<file path="src/rtl/chunked_serial_adder.sv">
// chunked_serial_adder
// Multi-cycle adder: sums two WIDTH-bit operands plus a carry-in, CHUNK bits
// per clock, through a single CHUNK-wide adder slice and a registered carry.
// Handshake: start (accepted only while idle), busy during the operation,
// one-cycle done pulse when sum/cout/ovf are updated. Results hold until the
// next done. A cycle with done high is an idle cycle, so a new start there
// is accepted with no bubble.

module chunked_serial_adder #(
    parameter int WIDTH = 8,
    parameter int CHUNK = 1
) (
    input  logic             clk,
    input  logic             rst,
    input  logic             start,
    input  logic [WIDTH-1:0] a,
    input  logic [WIDTH-1:0] b,
    input  logic             cin,
    output logic             busy,
    output logic             done,
    output logic [WIDTH-1:0] sum,
    output logic             cout,
    output logic             ovf
);

    // Number of chunk steps per addition and a counter wide enough to hold N-1.
    localparam int N     = WIDTH / CHUNK;
    localparam int CNT_W = $clog2(N) + 1;
    localparam logic [CNT_W-1:0] LAST_CNT = CNT_W'(N - 1);

    // Illegal geometries must not elaborate.
    generate
        if ((WIDTH < 1) || (CHUNK < 1) || (CHUNK > WIDTH) || ((WIDTH % CHUNK) != 0)) begin : g_param_check
            $error("chunked_serial_adder: need 1 <= CHUNK <= WIDTH and WIDTH %% CHUNK == 0");
        end
    endgenerate

    typedef enum logic [0:0] {
        S_IDLE = 1'b0,
        S_RUN  = 1'b1
    } state_t;

    state_t r_state;
    state_t w_state_nxt;

    // Datapath registers.
    logic [WIDTH-1:0] r_a;        // operand A, shifted right one chunk per step
    logic [WIDTH-1:0] r_b;        // operand B, shifted right one chunk per step
    logic             r_carry;    // carry between chunk steps
    logic [WIDTH-1:0] r_acc;      // partial sum, filled from the MSB end
    logic [CNT_W-1:0] r_cnt;      // index of the chunk being added
    logic             r_busy;
    logic             r_done;
    logic [WIDTH-1:0] r_sum;
    logic             r_cout;
    logic             r_ovf;

    // Next-value wires for the datapath registers.
    logic [WIDTH-1:0] w_a_nxt;
    logic [WIDTH-1:0] w_b_nxt;
    logic             w_carry_nxt;
    logic [WIDTH-1:0] w_acc_nxt;
    logic [CNT_W-1:0] w_cnt_nxt;
    logic             w_busy_nxt;
    logic             w_done_nxt;
    logic [WIDTH-1:0] w_sum_nxt;
    logic             w_cout_nxt;
    logic             w_ovf_nxt;

    // The single adder slice and values derived from it.
    logic [CHUNK:0]   w_slice;       // {carry out, CHUNK sum bits}
    logic             w_slice_cout;  // carry out of the slice MSB
    logic             w_slice_cmsb;  // carry into the slice MSB
    logic [WIDTH-1:0] w_acc_shift;   // accumulator after shifting in this chunk
    logic             w_last;        // this step processes the final chunk

    // Low chunk of each operand plus the running carry.
    assign w_slice = {1'b0, r_a[CHUNK-1:0]} + {1'b0, r_b[CHUNK-1:0]} + {{CHUNK{1'b0}}, r_carry};

    assign w_slice_cout = w_slice[CHUNK];

    // Sum bit = a ^ b ^ carry-in, so the carry into the MSB falls out of the sum bit.
    // On the final chunk this is the carry into bit WIDTH-1 of the whole word.
    assign w_slice_cmsb = w_slice[CHUNK-1] ^ r_a[CHUNK-1] ^ r_b[CHUNK-1];

    // New chunk enters at the top; older chunks move down toward bit 0.
    // After N steps the first chunk has arrived at the LSB position.
    assign w_acc_shift = (r_acc >> CHUNK) | (WIDTH'(w_slice[CHUNK-1:0]) << (WIDTH - CHUNK));

    assign w_last = (r_state == S_RUN) && (r_cnt == LAST_CNT);

    // State register: IDLE/RUN, cleared asynchronously.
    always_ff @(posedge clk or posedge rst) begin
        if (rst) begin
            r_state <= S_IDLE;
        end else begin
            r_state <= w_state_nxt;
        end
    end

    // Next-state logic: start launches RUN, the last chunk returns to IDLE.
    always_comb begin
        w_state_nxt = r_state;
        case (r_state)
            S_IDLE: begin
                if (start) begin
                    w_state_nxt = S_RUN;
                end else begin
                    w_state_nxt = S_IDLE;
                end
            end
            S_RUN: begin
                if (w_last) begin
                    w_state_nxt = S_IDLE;
                end else begin
                    w_state_nxt = S_RUN;
                end
            end
            default: begin
                w_state_nxt = S_IDLE;
            end
        endcase
    end

    // Output/datapath logic: operand capture, per-chunk step, result commit.
    always_comb begin
        w_a_nxt     = r_a;
        w_b_nxt     = r_b;
        w_carry_nxt = r_carry;
        w_acc_nxt   = r_acc;
        w_cnt_nxt   = r_cnt;
        w_busy_nxt  = r_busy;
        w_done_nxt  = 1'b0;
        w_sum_nxt   = r_sum;
        w_cout_nxt  = r_cout;
        w_ovf_nxt   = r_ovf;
        case (r_state)
            S_IDLE: begin
                if (start) begin
                    // Accept: operands are only looked at on this edge.
                    w_a_nxt     = a;
                    w_b_nxt     = b;
                    w_carry_nxt = cin;
                    w_acc_nxt   = {WIDTH{1'b0}};
                    w_cnt_nxt   = {CNT_W{1'b0}};
                    w_busy_nxt  = 1'b1;
                end else begin
                    w_busy_nxt  = 1'b0;
                end
            end
            S_RUN: begin
                // One chunk step; start is ignored while running.
                w_a_nxt     = r_a >> CHUNK;
                w_b_nxt     = r_b >> CHUNK;
                w_carry_nxt = w_slice_cout;
                w_acc_nxt   = w_acc_shift;
                w_cnt_nxt   = r_cnt + CNT_W'(1);
                if (w_last) begin
                    // Publish the result; visible outputs change only here.
                    w_sum_nxt  = w_acc_shift;
                    w_cout_nxt = w_slice_cout;
                    w_ovf_nxt  = w_slice_cmsb ^ w_slice_cout;
                    w_done_nxt = 1'b1;
                    w_busy_nxt = 1'b0;
                end else begin
                    w_busy_nxt = 1'b1;
                end
            end
            default: begin
                w_busy_nxt = 1'b0;
            end
        endcase
    end

    // Datapath and output registers; reset discards any partial result.
    always_ff @(posedge clk or posedge rst) begin
        if (rst) begin
            r_a     <= {WIDTH{1'b0}};
            r_b     <= {WIDTH{1'b0}};
            r_carry <= 1'b0;
            r_acc   <= {WIDTH{1'b0}};
            r_cnt   <= {CNT_W{1'b0}};
            r_busy  <= 1'b0;
            r_done  <= 1'b0;
            r_sum   <= {WIDTH{1'b0}};
            r_cout  <= 1'b0;
            r_ovf   <= 1'b0;
        end else begin
            r_a     <= w_a_nxt;
            r_b     <= w_b_nxt;
            r_carry <= w_carry_nxt;
            r_acc   <= w_acc_nxt;
            r_cnt   <= w_cnt_nxt;
            r_busy  <= w_busy_nxt;
            r_done  <= w_done_nxt;
            r_sum   <= w_sum_nxt;
            r_cout  <= w_cout_nxt;
            r_ovf   <= w_ovf_nxt;
        end
    end

    assign busy = r_busy;
    assign done = r_done;
    assign sum  = r_sum;
    assign cout = r_cout;
    assign ovf  = r_ovf;

endmodule
</file>
<file path="config.mk">
export PLATFORM = asap7
export DESIGN_NAME = chunked_serial_adder
export DESIGN_NICKNAME = d
export VERILOG_FILES = /design/src/rtl/chunked_serial_adder.sv
export SDC_FILE = /design/constraint.sdc
export NUM_CORES = 1
export LEC_CHECK = 0
export ABC_AREA = 1
export BUFFER_PORTS_ARGS = -buffer_cell BUFx2_ASAP7_75t_R
export CORE_MARGIN = 2
export CORE_UTILIZATION = 61
export CORNER = TC
export DETAILED_ROUTE_END_ITERATION = 8
export GPL_ROUTABILITY_DRIVEN = 0
export GPL_TIMING_DRIVEN = 0
export MAX_ROUTING_LAYER = M5
export PLACE_DENSITY = 0.94
export SLEW_MARGIN = 30
export SYNTH_ARGS = -nofsm -noshare
export SYNTH_HDL_FRONTEND = slang
export SYNTH_SLANG_ARGS = --single-unit
</file>
<file path="constraint.sdc">
# times in ps, capacitances in fF
create_clock -name clk -period 400 [get_ports clk]
set_input_delay 0 -clock clk [delete_from_list [all_inputs] [get_ports clk]]
set_output_delay 0 -clock clk [all_outputs]
set_load 2 [all_outputs]
</file>
Word-level counts from Yosys, hierarchy flattened
Index checks and enable logic that the tools add are counted.

operators by class
  add/subtract/negate cells = 3
  equality and inequality tests = 2
  muxes and demuxes = 15
  bitwise logic cells = 5
  reductions and logical operators = 2

operators by type and width
  kind                                                  number
  case mux 8 bit (2 select lines)                       3
  2-to-1 mux 8 bit                                      3
  bitwise OR 7 x 8 -> 8 bit                             1
  case mux 4 bit (2 select lines)                       1
  2-to-1 mux 1 bit                                      5
  adder 4 x 1 -> 4 bit (second input constant)          1
  equality test 4 x 3 -> 1 bit (second input constant)  1
  2-to-1 mux 4 bit                                      1
  case mux 1 bit (2 select lines)                       2
  XOR 1 bit                                             3
  adder 1 x 1 -> 2 bit                                  1
  adder 2 x 1 -> 2 bit                                  1
  != test 2 bit (second input constant)                 1
  AND reduction 2 bit                                   1
  logical AND 1 bit                                     1
  NOT 1 bit                                             1

word-level totals
  bits in registers = 41
  input bits = 20
  output and inout bits = 12

Longest topological paths before layout
  depth after elaboration = 5
  depth in mapped cells = 7
  gate-level depth less buffers = 5

Worst setup path after synthesis
No wires, ideal clock.

  kind = flip-flop to flip-flop
  from = register r_cnt[0]
  to = register r_sum[1], in the netlist sum[1]
  setup time = 28.3 ps
  data arrival time = 180.1 ps
  data required time = 371.7 ps
  path slack = 191.6 ps
  cell stages (with the launch flop) = 6
  path buffers = 1
  clock period less this slack = 208.4 ps
  cell sequence = DFFASRHQNx1 > NOR2x1 > NAND2x1 > BUFx3 > OAI21x1 > OAI21x1

on the way
  word-level cells in the longest chain between the ends = 3

RTL lines
  what                                  line  text
  start: declaration                    51    logic [CNT_W-1:0] r_cnt;
  start signal: assignment              182   r_cnt <= {CNT_W{1'b0}};
  start signal: assignment              193   r_cnt <= w_cnt_nxt;
  equality test 4 x 3 -> 1 bit          90    assign w_last = (r_state == S_RUN) && (r_cnt == LAST_CNT);
  logical AND 1 bit                     90
  AND reduction 2 bit (no source line)  --
  end signal: assignment                185   r_sum <= {WIDTH{1'b0}};
  end signal: assignment                196   r_sum <= w_sum_nxt;
  end: declaration                      54    logic [WIDTH-1:0] r_sum;

No other way between the ends.
A chain may end at the register's enable or synchronous reset.

Worst setup path after layout
  from = register r_busy, in the netlist busy
  to = output port busy

RTL lines
  what                      line  text
  start: declaration        52    logic r_busy;
  start signal: assignment  194   r_busy <= w_busy_nxt;
  end: declaration          19    output logic busy,

No word-level cell between the ends.

==> metrics.md <==
| Metric | Value |
|---|---|
| Worst slew pin tran | `83.7 ps` |
| WP data required | `400 ps` |
| Synthesized cell area | `27.9 µm²` |
| Synth top area share | `54.4%` |
| Worst EP arrival | `236 ps` |
| CP Capture Type | `output port` |
| Die Area | `116 µm²` |
| Largest net degree at the start of global routing | `24` |
| Gate Count Post-Synth | `167` |
| Clock tree buffer depth | `2` |
| Gr usage total | `10.1%` |
| Hold Crit Class | `in -> reg` |
| DP Area | `33.5 µm²` |
| Final ANT Viol Nets | `0` |
| Die Y | `10.8 µm` |
| DR pass1 iterations | `4` |
| CTS tree | `built` |
| Post-route cell area | `38.2 µm²` |
| Vias in the first global route | `2168` |
| Final worst-path cycle share | `59.1%` |
| R2R Path Start | `r_cnt[0]` |
| Crit start category | `flip-flop` |
| Fin. max-slew vios | `0` |
| Clock Pin Slew Worst Setup and Hold Paths | `37 ps` |
| RSZ-0062 raised after global routing | `no` |
| GRT Residual Overflow | `0` |
| # DRC | `0` |
| Fin nets | `317` |
| Most common cell after layout, fill and taps aside | `BUFx2` |
| Hold buffer count at cts | `51` |
| First-pass GRT wire length | `1.10 mm` |
| Fill cells | `171` |
| Starting DRT DRC Count | `47` |
| Max Clock Skew | `5.28 ps` |
| Count of final hold-check violations | `0` |
| Share of layout cells above drive strength 1 | `38.0%` |
| Post-CTS resize count | `0` |
| Max_slew headroom | `73.8%` |
| Post-CTS setup buffers | `0` |
| Starting Density | `64.2%` |
| DIE WIDTH | `10.8 µm` |
| Syn-to-layout area delta | `37.0%` |
| Crit Path Class | `reg -> out` |
| Root Driver | `BUFx2` |
| Max_cap viols | `0` |
| IO Pins | `32` |
| Number of port buffers | `31` |
| Sequential-to-total area share from yosys stat | `54.4%` |
| Area contributors post-synth | `DFFASRHQNx1, OAI21x1, AOI22x1` |
| DR vias/cell | `6.42` |
| Synth area leader | `DFFASRHQNx1` |
| Final HPWL DP | `392 µm` |
| Final Setup Violations | `0` |
| Pwr Density | `14800 nW/µm²` |
| Tmin final | `236 ps` |
| Fmax | `4230 MHz` |
| Crit path launch | `busy` |
| Worst-path fanout max | `10` |
| Leak Pwr | `26.9 nW` |
| Register bit count reported by yosys | `40` |
| Detailed Route WL | `709 µm` |
| Fin Hold WS | `3.97 ps` |
| Most frequent cells in the layout | `BUFx2, DFFASRHQNx1, TIEHIx1` |
| Vias | `2216` |
| # diodes | `0` |
| Clock Latency Late Sink | `55 ps` |
| Area of the core | `43.4 µm²` |
| Synth Area per Inst | `0.167 µm²` |
| Synth warn | `1` |
| CTS buffer count | `5` |
| Worst VDD drop | `3.67 mV` |
| Rows | `24` |
| Per-cell routed wire length | `2.06 µm` |
| H-tree levels | `2` |
| Clock tree sinks | `40` |
| Hold Path Origin | `a[0]` |
| TNS Setup | `0 ps` |
| Status | `finished clean` |
| Count of cell types in the netlist | `27` |
-- logic make-up (layout without fill, tap and decap cells) --
logic type	after synthesis	after routing	share of synthesized area, %
and+or+nand+nor	26	26	9.26
buffers and inverters	41	132	8.90
xor gates and xnor gates	1	1	0.576
other	1	40	0.157
DFF	40	40	54.4
adders and majority gates	1	1	0.733
AOI/OAI and AO/OA	57	57	26.0
-- stage by stage --
step	total power (W)	utilization, %	std cells	setup WS [ps]
floorplan	0.000412	-	206	192
global placement	0.000449	76.6	285	179
detailed placement	0.000456	77.2	286	179
CTS	0.000553	88.0	345	173
global route	0.000582	88.0	345	158
finish	0.000566	88.0	345	164
-- registers in the layout (all words and copies together), names as in the netlist --
register	flops
sum	8
r_a	8
r_b	8
busy	1
r_cnt	4
r_carry	1
done	1
r_acc	7
ovf	1
cout	1
-- cell usage after synthesis, drive strengths merged --
cell type	instances
AOI211	1
AND2	2
FA	1
AOI22	11
AO22	2
OAI21	32
AND3	8
OR3	4
TIEHI	1
NAND2	4
OAI22	7
INV	32
XNOR2	1
AOI21	2
NOR2	7
BUF	9
DFFASRHQN	40
OA21	2
NOR3	1
-- path summary, 6_finish.rpt --
check	end	slack [ps]	depth (start not counted)
min in group asynchronous	r_a[4]	7	6
worst max-delay path	busy	164	4
worst min-delay path	r_a[0]	4	4
worst min register to register	sum[0]	55	1
worst max register to register	sum[7]	170	5
max in group asynchronous	sum[7]	345	6
-- where the power goes --
| group | switching (W) | internal (W) | total, W |
|---|---|---|---|
| Combinational | 0.000165 | 0.000112 | 0.000276 |
| Sequential | 0.0000398 | 0.000168 | 0.000207 |
| Clock | 0.0000401 | 0.0000419 | 0.0000820 |
-- worst max-delay path: stages (launching register included) --
cell and delay, ps:
DFFASRHQNx1 69, BUFx6f 26, INVx5 16, BUFx3 36
BUFx2 31
-- final cells by class --
class                           instances  area [µm²]  area share, %
Sequential cell                        40        15.2           39.7
Multi-Input combinational cell         85        10.2           26.7
Timing Repair Buffer                   83        6.24           16.3
Tie cell                               40        1.75           4.58
Inverter                               32        1.55           4.05
Tap cell                               48        1.40           3.67
Clock buffer                            8       0.948           2.48
Buffer                                  9       0.948           2.48
-- routing by layer --
layer,up-vias,GRT usage [%],wire (µm),share of wire (%)
M7,-,-,0,0
M6,0,-,0,0
M5,0,2.89,39,5.5
M4,47,2.95,89,13
M3,217,17.8,390,55
M2,1187,13.8,189,27
M1,765,-,-,-
Note: power is estimated with default switching activity, not from simulation.
